[src/rtl/ula_div_pkg.sv]
// Shared constants and FSM state type for the ULA sequential divider.
package ula_div_pkg;

    localparam int DIV_W  = 8;
    localparam int ITER_W = 3;

    typedef enum logic [1:0] {
        IDLE = 2'd0,
        CALC = 2'd1,
        DONE = 2'd2
    } div_state_t;

    localparam logic [DIV_W-1:0] Q_DIV_ZERO = 8'hFF;
    localparam logic [DIV_W-1:0] R_DIV_ZERO = 8'h00;

endpackage

[src/rtl/divisor_passo.sv]
// One combinational restoring-division step: shift in a dividend bit, subtract if it fits.
module divisor_passo
    import ula_div_pkg::*;
(
    input  logic [DIV_W:0]   p,
    input  logic             d_bit,
    input  logic [DIV_W-1:0] b,
    output logic [DIV_W:0]   p_next,
    output logic             q_bit
);

    logic [DIV_W:0] t;

    // The partial remainder stays below b, so bit DIV_W of p is always zero here.
    assign t      = {p[DIV_W-1:0], d_bit};
    assign q_bit  = (t >= {1'b0, b});
    assign p_next = q_bit ? (t - {1'b0, b}) : t;

endmodule

[src/rtl/divisor_sequencial_arb.sv]
// Round-robin two-requester front end for a one-bit-per-clock restoring divider.
// Define DIV_EARLY_EXIT_EN to finish B==0 and A<B operations straight from capture.
module divisor_sequencial_arb
    import ula_div_pkg::*;
(
    input  logic             clk,
    input  logic             rst,
    input  logic             req0,
    input  logic [DIV_W-1:0] A0,
    input  logic [DIV_W-1:0] B0,
    input  logic             req1,
    input  logic [DIV_W-1:0] A1,
    input  logic [DIV_W-1:0] B1,
    output logic             ack0,
    output logic             ack1,
    output logic             busy,
    output logic             done,
    output logic             done_id,
    output logic [DIV_W-1:0] Q,
    output logic [DIV_W-1:0] R,
    output logic             div_zero
);

    div_state_t        state, state_next;
    logic [ITER_W-1:0] iter;
    logic [DIV_W:0]    p;
    logic [DIV_W-1:0]  d;
    logic [DIV_W-1:0]  qs;
    logic [DIV_W-1:0]  b_reg;
    logic              cur_id;
    logic              last_served;

    logic              grant_any;
    logic              grant_id;
    logic [DIV_W-1:0]  a_sel;
    logic [DIV_W-1:0]  b_sel;
    logic              early;
    logic [DIV_W:0]    p_next;
    logic              q_bit;

    divisor_passo u_passo (
        .p      (p),
        .d_bit  (d[DIV_W-1]),
        .b      (b_reg),
        .p_next (p_next),
        .q_bit  (q_bit)
    );

    // On a tie the requester that was not served last wins.
    always_comb begin
        grant_any = req0 | req1;
        grant_id  = (req0 & req1) ? ~last_served : req1;
        a_sel     = grant_id ? A1 : A0;
        b_sel     = grant_id ? B1 : B0;
`ifdef DIV_EARLY_EXIT_EN
        early     = (b_sel == '0) || (a_sel < b_sel);
`else
        early     = 1'b0;
`endif
    end

    always_comb begin
        state_next = state;
        case (state)
            IDLE: if (grant_any) state_next = early ? DONE : CALC;
            CALC: if (iter == '0) state_next = DONE;
            DONE: state_next = IDLE;
            default: state_next = IDLE;
        endcase
    end

    always_ff @(posedge clk) begin
        if (rst) state <= IDLE;
        else     state <= state_next;
    end

    assign busy = (state == CALC) || (state == DONE);

    always_ff @(posedge clk) begin
        if (rst) begin
            iter        <= '0;
            p           <= '0;
            d           <= '0;
            qs          <= '0;
            b_reg       <= '0;
            cur_id      <= 1'b0;
            last_served <= 1'b1;
            ack0        <= 1'b0;
            ack1        <= 1'b0;
            done        <= 1'b0;
            done_id     <= 1'b0;
            Q           <= '0;
            R           <= '0;
            div_zero    <= 1'b0;
        end else begin
            ack0 <= 1'b0;
            ack1 <= 1'b0;
            done <= 1'b0;
            case (state)
                IDLE: begin
                    if (grant_any) begin
                        cur_id <= grant_id;
                        b_reg  <= b_sel;
                        d      <= a_sel;
                        p      <= '0;
                        qs     <= '0;
                        iter   <= ITER_W'(DIV_W - 1);
                        ack0   <= ~grant_id;
                        ack1   <= grant_id;
                        if (early) begin
                            done        <= 1'b1;
                            done_id     <= grant_id;
                            last_served <= grant_id;
                            div_zero    <= (b_sel == '0);
                            Q           <= (b_sel == '0) ? Q_DIV_ZERO : '0;
                            R           <= (b_sel == '0) ? R_DIV_ZERO : a_sel;
                        end
                    end
                end
                CALC: begin
                    d    <= d << 1;
                    p    <= p_next;
                    qs   <= {qs[DIV_W-2:0], q_bit};
                    iter <= iter - 1'b1;
                    // The last step's bit is folded straight into the result.
                    if (iter == '0) begin
                        done        <= 1'b1;
                        done_id     <= cur_id;
                        last_served <= cur_id;
                        div_zero    <= (b_reg == '0);
                        Q           <= (b_reg == '0) ? Q_DIV_ZERO : {qs[DIV_W-2:0], q_bit};
                        R           <= (b_reg == '0) ? R_DIV_ZERO : p_next[DIV_W-1:0];
                    end
                end
                default: ;
            endcase
        end
    end

endmodule

[config.mk]
export PLATFORM = asap7
export DESIGN_NAME = divisor_sequencial_arb
export DESIGN_NICKNAME = d
export VERILOG_FILES = /design/src/rtl/ula_div_pkg.sv /design/src/rtl/divisor_passo.sv /design/src/rtl/divisor_sequencial_arb.sv
export SDC_FILE = /design/constraint.sdc
export NUM_CORES = 1
export LEC_CHECK = 0
export ABC_CLOCK_PERIOD_IN_PS = 410
export BUFFER_PORTS_ARGS = -buffer_cell BUFx3_ASAP7_75t_R
export CAP_MARGIN = 15
export CORE_UTILIZATION = 58
export CORNER = TC
export CTS_BUF_LIST = BUFx16f_ASAP7_75t_R
export CTS_CLUSTER_DIAMETER = 10
export CTS_CLUSTER_SIZE = 30
export DETAILED_ROUTE_END_ITERATION = 12
export PLACE_DENSITY_LB_ADDON = 0.12
export SLEW_MARGIN = 20
export SYNTH_ARGS = -nofsm -noshare
export SYNTH_HDL_FRONTEND = slang
export SYNTH_HIERARCHICAL = 1
export SYNTH_MINIMUM_KEEP_SIZE = 0
export SYNTH_SLANG_ARGS = --single-unit
export TNS_END_PERCENT = 10
[constraint.sdc]
# times in ps, capacitances in fF
create_clock -name clk -period 410 [get_ports clk]
set_clock_uncertainty 5 [all_clocks]
set_input_delay 41 -clock clk [delete_from_list [all_inputs] [get_ports clk]]
set_output_delay 41 -clock clk [all_outputs]
set_load 0.5 [all_outputs]
Word level (Yosys, flattened, before mapping)
Index checks and enable logic that the tools add are counted.
Operators by class
  $lt $le $gt $ge: 1
  $add $sub $neg: 2
  bitwise gates (word level): 7
  mux-type cells: 18
  reduce and logical (&&, ||, !) cells: 11
  equality and inequality tests: 4
Operators by type and width (number)
  $mux 8: 7
  $pmux 8 s2: 2
  $pmux 7 s2: 1
  $ge 9x8->1: 1
  $logic_not 8->1: 1
  $reduce_and 2->1: 4
  $sub 8x8->8: 1
  $mux 7: 1
  $pmux 3 s2: 1
  $not 1->1: 5
  $mux 2: 2
  $ne 2x2->1 const B: 2
  $pmux 2 s2: 1
  $logic_not 3->1: 1
  $mux 3: 1
  $reduce_or 3->1: 1
  $sub 3x1->3 const B: 1
  $eq 2x1->1 const B: 1
  $eq 2x2->1 const B: 1
  $logic_not 2->1: 1
  $mux 1: 2
  $reduce_bool 2->1: 1
  $reduce_or 2->1: 1
  $and 1x1->1: 1
  2 further kinds: 2
Word-level totals
  logic and storage cells: 58
  output and inout port bits: 22
  register bits: 59

Logic depth before layout (Yosys ltp)
Gate-level depths: netlist (run 1).
  word-level depth: 5
  gate-level depth with buffers: 13
  depth with buffers taken out: 12

Modules after synthesis
The synthesis (run 1) kept the hierarchy.
Modules (own cells, without submodules)
  divisor_sequencial_arb: instances 1, area each 40.780 µm², cells each 296, sequential area each 17.496 µm²
  divisor_passo: instances 1, area each 12.058 µm², cells each 98, sequential area each 0.000 µm²

Worst setup path after synthesis (run 1)
No wires, ideal clock.
  kind: register to register
  from: register d[7]
  to: register p[7]
  clock period less this slack: 370.0 ps
  setup time: 17.2 ps
  arrival: 347.8 ps
  stages on the path, launching flop included: 14
  data required time: 387.8 ps
  path buffers: 1
  setup slack: 40.0 ps
  cell sequence: DFFHQNx1 > INVx1 > INVx1 > AND2x2 > FAx1 > MAJx2 > OA211x2 > OA31x2 > BUFx12f > OA21x2 > XOR2x1 > INVx1 > OAI22x1 > AND2x2
On the way
  longest elaborated chain between the ends: 3
  elaborated cells between the ends (all ways): 4
  those cells by class: add/sub: 1; order compare: 1; mux: 2
RTL lines
  start, declared: line divisor_sequencial_arb.sv:27  | logic [DIV_W-1:0] d;
  start signal, assigned: line divisor_sequencial_arb.sv:104  | d <= a_sel;
  start signal, assigned: line divisor_sequencial_arb.sv:121  | d <= d << 1;
  $ge 9x8->1: line divisor_passo.sv:16  | assign q_bit = (t >= {1'b0, b});
  net q_bit: line divisor_sequencial_arb.sv:39  | logic q_bit;
  $mux 8: line divisor_passo.sv:17  | assign p_next = q_bit ? (t - {1'b0, b}) : t;
  net p_next[7]: line divisor_sequencial_arb.sv:38  | logic [DIV_W:0] p_next;
  $pmux 8 s2: line divisor_sequencial_arb.sv:99  | case (state)
  end signal, assigned: line divisor_sequencial_arb.sv:122  | p <= p_next;
  end, declared: line divisor_sequencial_arb.sv:26  | logic [DIV_W:0] p;
The timed path passes the listed nets, and every way through them passes these cells.
A chain may end at the register's enable or synchronous reset.

Worst setup path in the final report (run 1)
Ends and elaborated chain as after synthesis.

==> flow_summary.json, run 1 <==
{
  "p_leak_nw": 56.17,
  "yosys_warnings": 33,
  "die_w_um": 11.46,
  "numClockSinks": 59,
  "port_buffers": 57,
  "grt_pass1_wl_um": 1517,
  "cts_tree": "done",
  "vias": 3399,
  "clockBufferDepth": 2,
  "grt_pass1_vias": 3399,
  "gp_congestion": 0.5599,
  "fin_crit_sh": 0.9595,
  "p_per_area_nw_per_um2": 11120,
  "avgSynthCellArea_um2": 0.1348,
  "drive_gt1_frac": 0.4503,
  "tightest_slew_ps": 167.1,
  "min_path_type": "in -> reg",
  "cp_max_fo": 10,
  "drc": 0,
  "place_inst": 485,
  "rsz0062_at_grt": "false",
  "crit_required_ps": 437,
  "seqCellArea_um2": 17.20,
  "total_power_mw": 0.6732,
  "finalCriticalPeriod_ps": 393.4,
  "vias_per_cell": 6.784,
  "die_h_um": 11.46,
  "path_clk_slew_ps": 11,
  "layout.nets": 465,
  "wl_per_cell_um": 1.802,
  "slew_headroom": 0.4779,
  "synth_nets": 422,
  "dpl.hpwl_um": 660.4,
  "drt-initial-drc-count": 58,
  "htreeDepth": 3,
  "postRouteWirelength_um": 903,
  "cp.arrival_ps": 420,
  "row_count": 34,
  "start_kind": "flip-flop",
  "core-area_um2": 86.26,
  "stdcell_area_um2": 60.55,
  "instances_no_fill": 501,
  "initial_core_util": 0.6018,
  "grt_max_degree": 26,
  "cap_violations": 0,
  "cts_hold_buf": 0,
  "vdd_drop_max_mv": 5.077,
  "slew_violations": 0,
  "cts_resized": 0,
  "critPathCaptureType": "flip-flop",
  "clockRootBuffer": "BUFx16f",
  "ant_nets": 0,
  "whs_ps": 28.59,
  "numCtsBuffers": 9,
  "slowest_delay_ps": 55,
  "syn_area_um2": 51.91,
  "cts_setup_buffers": 0,
  "finalHoldViolations": 0,
  "setup_viol": 0,
  "area_growth_pct": 16.66,
  "synthCells": 385,
  "critPathKind": "reg -> reg",
  "setup-tns-final_ps": 0,
  "place_area_um2": 56.13,
  "multiInputGateArea_um2": 28.37,
  "globalRouteTotalUtil": 0.08675,
  "clk_latency_ps": 46,
  "first_pass_iters": 3,
  "status": "completed",
  "die_area_um2": 131.3,
  "fillCellCount": 448,
  "crit_top_cell": "INVx1",
  "max_freq_ghz": 2.542,
  "cp_slowest_cell": "DFFHQNx1",
  "worstPathCellList": "INVx1 > INVx1 > AND2x2 > FAx1 > MAJx2 > OA211x2 > OA31x2 > OA21x2 > XOR2x1 > INVx1 > OAI22x1 > AND2x2",
  "n_antenna_cell": 0,
  "io-pin-count": 58,
  "gr-total-overflow": 0
}
[per-layer routing]
layer	GRT usage	vias up	wire [um]
M1	-	1390	-
M2	0.1799	1844	344
M3	0.1826	138	468
M4	0.03306	27	67
M5	0.02581	0	23
M6	0	0	0
M7	0	-	0
[metrics by stage]
| stage | utilization | setup WS, ps |
|---|---|---|
| after floorplan | - | 42.25 |
| after global placement | 0.6508 | 30.08 |
| after detailed placement | 0.6508 | 18.78 |
| after CTS | 0.7020 | 16.58 |
| after global routing | 0.7020 | 6.745 |
| final | 0.7020 | 16.62 |
[worst max-delay path, delay by kind of cell, from the launching register on]
family	cells	cell delay [ps]
AO/OA/AOI/OAI	4	125
AND/OR/NAND/NOR	2	54
flip-flops	1	55
XOR/XNOR	1	23
buffers and inverters	3	49
adder cells (fa/ha/maj)	2	66
[area by class of cell]
type                       instances  share of cell area
clock inverter                     4            0.009391
sequential                        59              0.2841
inverter                          70             0.05394
clock buffer                      12             0.06357
tap                               68             0.03275
multi-input combinational        228              0.4686
timing repair buffer              60             0.08765
[power by group]
group | switching (mW) | internal, mW | total [mW]
clock network | 0.0894 | 0.205 | 0.294
registers | 0.0123 | 0.195 | 0.207
logic | 0.0861 | 0.0853 | 0.171
total | 0.188 | 0.485 | 0.673
[path summary, 6_finish.rpt]
path	start	end	slack [ps]	cells after the start
worst max register to register	d[7]$_SDFFE_PP0P_	p[7]$_SDFFE_PP0P_	17	12
worst min-delay path	A0[3]	d[3]$_SDFFE_PP0P_	29	3
worst max-delay path	d[7]$_SDFFE_PP0P_	p[7]$_SDFFE_PP0P_	17	12
worst min register to register	div_zero$_SDFFE_PP0P_	div_zero$_SDFFE_PP0P_	56	1
[layout by cell type (no fill, tap or decap), types with 2 or more instances in the layout]
cell and instances:
OA211x2 29, XOR2x2 5, OA21x2 12, AO31x2 2, BUFx3 59, AND3x4 2
OR4x1 3, AO22x1 5, AOI221x1 8, XOR2x1 2, OAI21x1 2, NAND2x1 16
DFFHQNx1 59, AOI21x1 3, NOR3x1 3, AO21x1 24, AND2x2 25, INVx1 59
AO22x2 2, XNOR2x2 5, AO32x2 8, AND2x4 4, NOR2x1 13, BUFx16f 12
XNOR2x1 7, OAI22x1 22, OR3x1 5, INVx2 9, INVx3 4, OA31x2 6
No activity file was read; power rests on OpenSTA's default activity.
==> inputs of run 2 (changes only) <==
Settings changed: CORE_MARGIN from default to 2.5.
==> flow_summary.json, run 2 (synthesized netlist as in run 1, its figures left out) <==
{
  "wl_per_cell_um": 1.926,
  "vias_per_cell": 6.843,
  "first_pass_iters": 4,
  "numClockSinks": 59,
  "dpl.hpwl_um": 743.1,
  "n_antenna_cell": 0,
  "postRouteWirelength_um": 967,
  "post-place-ws_ps": 21.46,
  "path_delay_family": "compound AO/OA/AOI/OAI gates",
  "cp_slowest_cell": "DFFHQNx1",
  "gr-total-overflow": 0,
  "path_clk_slew_ps": 10,
  "crit_required_ps": 437,
  "critPathCaptureType": "flip-flop",
  "layout_common_cells": "BUFx3 (61), INVx1 (60), DFFHQNx1 (59)",
  "globalRouteTotalUtil": 0.05677,
  "setup_viol": 0,
  "vdd_drop_max_mv": 5.198,
  "instances_no_fill": 502,
  "place_inst": 486,
  "worst-path-buf-inv": 3,
  "initial_core_util": 0.6018,
  "row_count": 34,
  "clk_latency_ps": 47,
  "drc": 0,
  "slew_violations": 0,
  "finalHoldViolations": 0,
  "grt_pass1_vias": 3337,
  "area_growth_pct": 15.70,
  "stdcell_area_um2": 60.06,
  "clockRootBuffer": "BUFx16f",
  "vias": 3435,
  "fin_crit_sh": 0.9415,
  "cts_resized": 0,
  "cap_violations": 0,
  "tightest_slew_ps": 164.5,
  "place_area_um2": 56.16,
  "cts_hold_buf": 0,
  "grt_max_degree": 26,
  "ant_nets": 0,
  "p_leak_nw": 55.62,
  "numCtsBuffers": 9,
  "max_freq_ghz": 2.590,
  "die_w_um": 14.46,
  "cp.arrival_ps": 413,
  "layout.nets": 466,
  "worstPathCellList": "INVx1 > INVx1 > AND2x2 > FAx1 > MAJx2 > OA211x2 > OA31x2 > OA21x2 > XOR2x1 > INVx1 > OAI22x1 > AND2x2",
  "drt-initial-drc-count": 124,
  "io-pin-count": 58,
  "p_per_area_nw_per_um2": 10860,
  "crit_top_cell": "INVx1",
  "core-area_um2": 86.26,
  "clockBufferDepth": 2,
  "cp_max_fo": 10,
  "grt_pass1_wl_um": 1584,
  "port_buffers": 57,
  "rsz0062_at_grt": "false",
  "htreeDepth": 3,
  "slew_headroom": 0.4859,
  "cts_setup_buffers": 0,
  "min_path_type": "in -> reg",
  "gp_congestion": 0.5532,
  "finalCriticalPeriod_ps": 386.0,
  "slowest_delay_ps": 55,
  "total_power_mw": 0.6523,
  "status": "completed",
  "start_kind": "flip-flop",
  "die_h_um": 14.46,
  "setup_slack_ps": 23.97,
  "fillCellCount": 467,
  "setup-tns-final_ps": 0,
  "critPathKind": "reg -> reg",
  "cts_tree": "done",
  "drive_gt1_frac": 0.4493,
  "die_area_um2": 209.1,
  "final_common_cell": "BUFx3"
}
[run 2: cell types whose count changed in the layout (fill, tap and decap cells not counted)]
cell	delta
CKINVDCx5p33	-1
INVx3	+1
INVx1	+1
BUFx3	+2
BUFx6f	-1
BUFx16f	-1
[run 2: report_power, final]
part           internal (mW)  leakage [nW]  total, mW  switching (mW)
combinational         0.0854          36.5      0.171          0.0854
clock                  0.188          6.01      0.274          0.0859
sequential             0.195          13.1      0.208          0.0125
[run 2: final cells by class]
| class | count | area [um^2] | share of cell area |
|---|---|---|---|
| well taps | 68 | 1.983 | 0.03302 |
| inverters | 70 | 3.266 | 0.05438 |
| multi-input cells | 228 | 28.37 | 0.4724 |
| flip-flops and latches | 59 | 17.20 | 0.2865 |
| clock buffers | 11 | 3.528 | 0.05875 |
| repair buffers | 61 | 5.336 | 0.08886 |
| clock inverters | 5 | 0.3645 | 0.006069 |
[run 2: layer usage]
metal	up-vias	wire length [um]	share of wire	track usage
M7	-	0	0	0
M6	0	0	0	0
M5	0	24	0.025	0.01638
M4	23	117	0.12	0.03909
M3	148	453	0.47	0.1092
M2	1872	372	0.38	0.1133
M1	1392	-	-	-
[run 2: metrics by stage]
| stage | util | hold WS [ps] |
|---|---|---|
| 6_report | 0.6962 | 28.21 |
| 5_1_grt | 0.6962 | 26.33 |
| 4_1_cts | 0.6962 | 27.32 |
| 3_5_place_dp | 0.6511 | 56.15 |
| 3_3_place_gp | 0.6511 | 54.65 |
| 2_1_floorplan | - | 51.38 |
[run 2: path summary, 6_finish.rpt]
check                        startpoint                     to  slack, ps  cells past startpoint
setup reg to reg      d[7]$_SDFFE_PP0P_      p[5]$_SDFFE_PP0P_         24                     12
hold / removal                    A0[0]      d[0]$_SDFFE_PP0P_         28                      3
setup / recovery      d[7]$_SDFFE_PP0P_      p[5]$_SDFFE_PP0P_         24                     12
hold reg to reg   div_zero$_SDFFE_PP0P_  div_zero$_SDFFE_PP0P_         56                      1
[run 2: worst reg2reg max path: cells and delay by family, from the launching register on]
| kind | cells | stage delay [ps] |
|---|---|---|
| and+or+nand+nor | 2 | 54 |
| xor gates and xnor gates | 1 | 23 |
| buffers and inverters | 3 | 46 |
| DFF | 1 | 55 |
| adders and majority gates | 2 | 64 |
| AOI/OAI and AO/OA | 4 | 124 |
==> inputs of run 3 (changes only) <==
Settings changed: CELL_PAD_IN_SITES_DETAIL_PLACEMENT from default to 0, CELL_PAD_IN_SITES_GLOBAL_PLACEMENT from default to 1, CORE_UTILIZATION 58 to 46.
==> flow_summary.json, run 3 (synthesized netlist as in run 1, its figures left out) <==
{
  "min_path_type": "in -> reg",
  "core-area_um2": 108.6,
  "cap_violations": 0,
  "vias": 3412,
  "tightest_slew_ps": 166.5,
  "grt_pass1_wl_um": 1610,
  "drive_gt1_frac": 0.4493,
  "clockBufferDepth": 2,
  "setup_viol": 0,
  "rsz0062_at_grt": "false",
  "gr-total-overflow": 0,
  "initial_core_util": 0.4780,
  "row_count": 38,
  "total_power_mw": 0.6531,
  "seqCellArea_um2": 17.20,
  "wl_m2_um": 388,
  "htreeDepth": 3,
  "drt-initial-drc-count": 55,
  "layout.nets": 466,
  "dpl.hpwl_um": 755.4,
  "cts_tree": "done",
  "die_area_um2": 244.0,
  "grt_max_degree": 27,
  "finalHoldViolations": 0,
  "die_h_um": 15.62,
  "cp_max_fo": 10,
  "vdd_drop_max_mv": 5.006,
  "multiInputGateArea_um2": 28.37,
  "p_leak_nw": 55.62,
  "critPathCaptureType": "flip-flop",
  "ant_nets": 0,
  "numCtsBuffers": 9,
  "die_w_um": 15.62,
  "cp.arrival_ps": 412,
  "crit_required_ps": 438,
  "cts_resized": 0,
  "clockRootBuffer": "BUFx16f",
  "vias_per_cell": 6.690,
  "status": "completed",
  "final_common_cell": "BUFx3",
  "area_growth_pct": 16.15,
  "dr_wl_m3_um": 463,
  "setup-tns-final_ps": 0,
  "fillCellCount": 592,
  "critPathKind": "reg -> reg",
  "max_freq_ghz": 2.602,
  "final_util": 0.5552,
  "numClockSinks": 59,
  "clk_latency_ps": 46,
  "n_antenna_cell": 0,
  "globalRouteTotalUtil": 0.05016,
  "first_pass_iters": 4,
  "slew_headroom": 0.4796,
  "layout_common_cells": "BUFx3 (61), INVx1 (60), DFFHQNx1 (59)",
  "finalCriticalPeriod_ps": 384.3,
  "gp_congestion": 0.5358,
  "path_clk_slew_ps": 10,
  "fin_crit_sh": 0.9374,
  "cts_setup_buffers": 0,
  "wl_m4_um": 132,
  "start_kind": "flip-flop",
  "postRouteWirelength_um": 1012,
  "slew_violations": 0,
  "drc": 0,
  "port_buffers": 57,
  "p_per_area_nw_per_um2": 10830,
  "grt_pass1_vias": 3227,
  "cts_hold_buf": 0,
  "io-pin-count": 58,
  "wl_per_cell_um": 1.984
}
==> run 3: path summary, 6_finish.rpt <==
path | start | end | slack, ps | cells after the start
min reg2reg | div_zero$_SDFFE_PP0P_ | div_zero$_SDFFE_PP0P_ | 55 | 1
max | d[7]$_SDFFE_PP0P_ | p[5]$_SDFFE_PP0P_ | 26 | 12
max reg2reg | d[7]$_SDFFE_PP0P_ | p[5]$_SDFFE_PP0P_ | 26 | 12
min | A0[0] | d[0]$_SDFFE_PP0P_ | 28 | 3
==> run 3: metal layers <==
layer / up-vias / GRT usage / share of wire
M1: 1396 / - / -
M2: 1841 / 0.1024 / 0.38
M3: 145 / 0.09302 / 0.46
M4: 28 / 0.03707 / 0.13
M5: 2 / 0.01398 / 0.027
M6: 0 / 0 / 0
M7: - / 0 / 0
==> run 3: cell type report <==
class / instances / share of cell area
Multi-Input combinational cell: 228 / 0.4706
Sequential cell: 59 / 0.2854
Timing Repair Buffer: 61 / 0.08851
Clock buffer: 11 / 0.05852
Inverter: 70 / 0.05417
Tap cell: 76 / 0.03676
Clock inverter: 5 / 0.006046
==> run 3: critical path, cell delays in order (launching register included) <==
cell	delay (ps)
DFFHQNx1	55
INVx1	17
INVx1	18
AND2x2	27
FAx1	31
MAJx2	33
OA211x2	32
OA31x2	48
OA21x2	31
XOR2x1	23
INVx1	12
OAI22x1	12
AND2x2	27
==> run 3: where the power goes <==
group	total, mW	switching, mW	internal, mW
registers	0.208	0.0124	0.195
clock network	0.275	0.0870	0.188
logic	0.171	0.0853	0.0854
total	0.653	0.185	0.468
==> run 3: per-stage QoR <==
stage,area [um^2],hold slack [ps],std cells,worst slack (ps)
floorplan,51.90,51.38,385,42.25
global route,60.29,27.46,510,9.103
finish,60.29,28.48,510,25.66
detailed placement,56.40,55.20,494,22.39
global placement,56.40,54.97,494,28.02
CTS,60.29,26.22,510,23.35
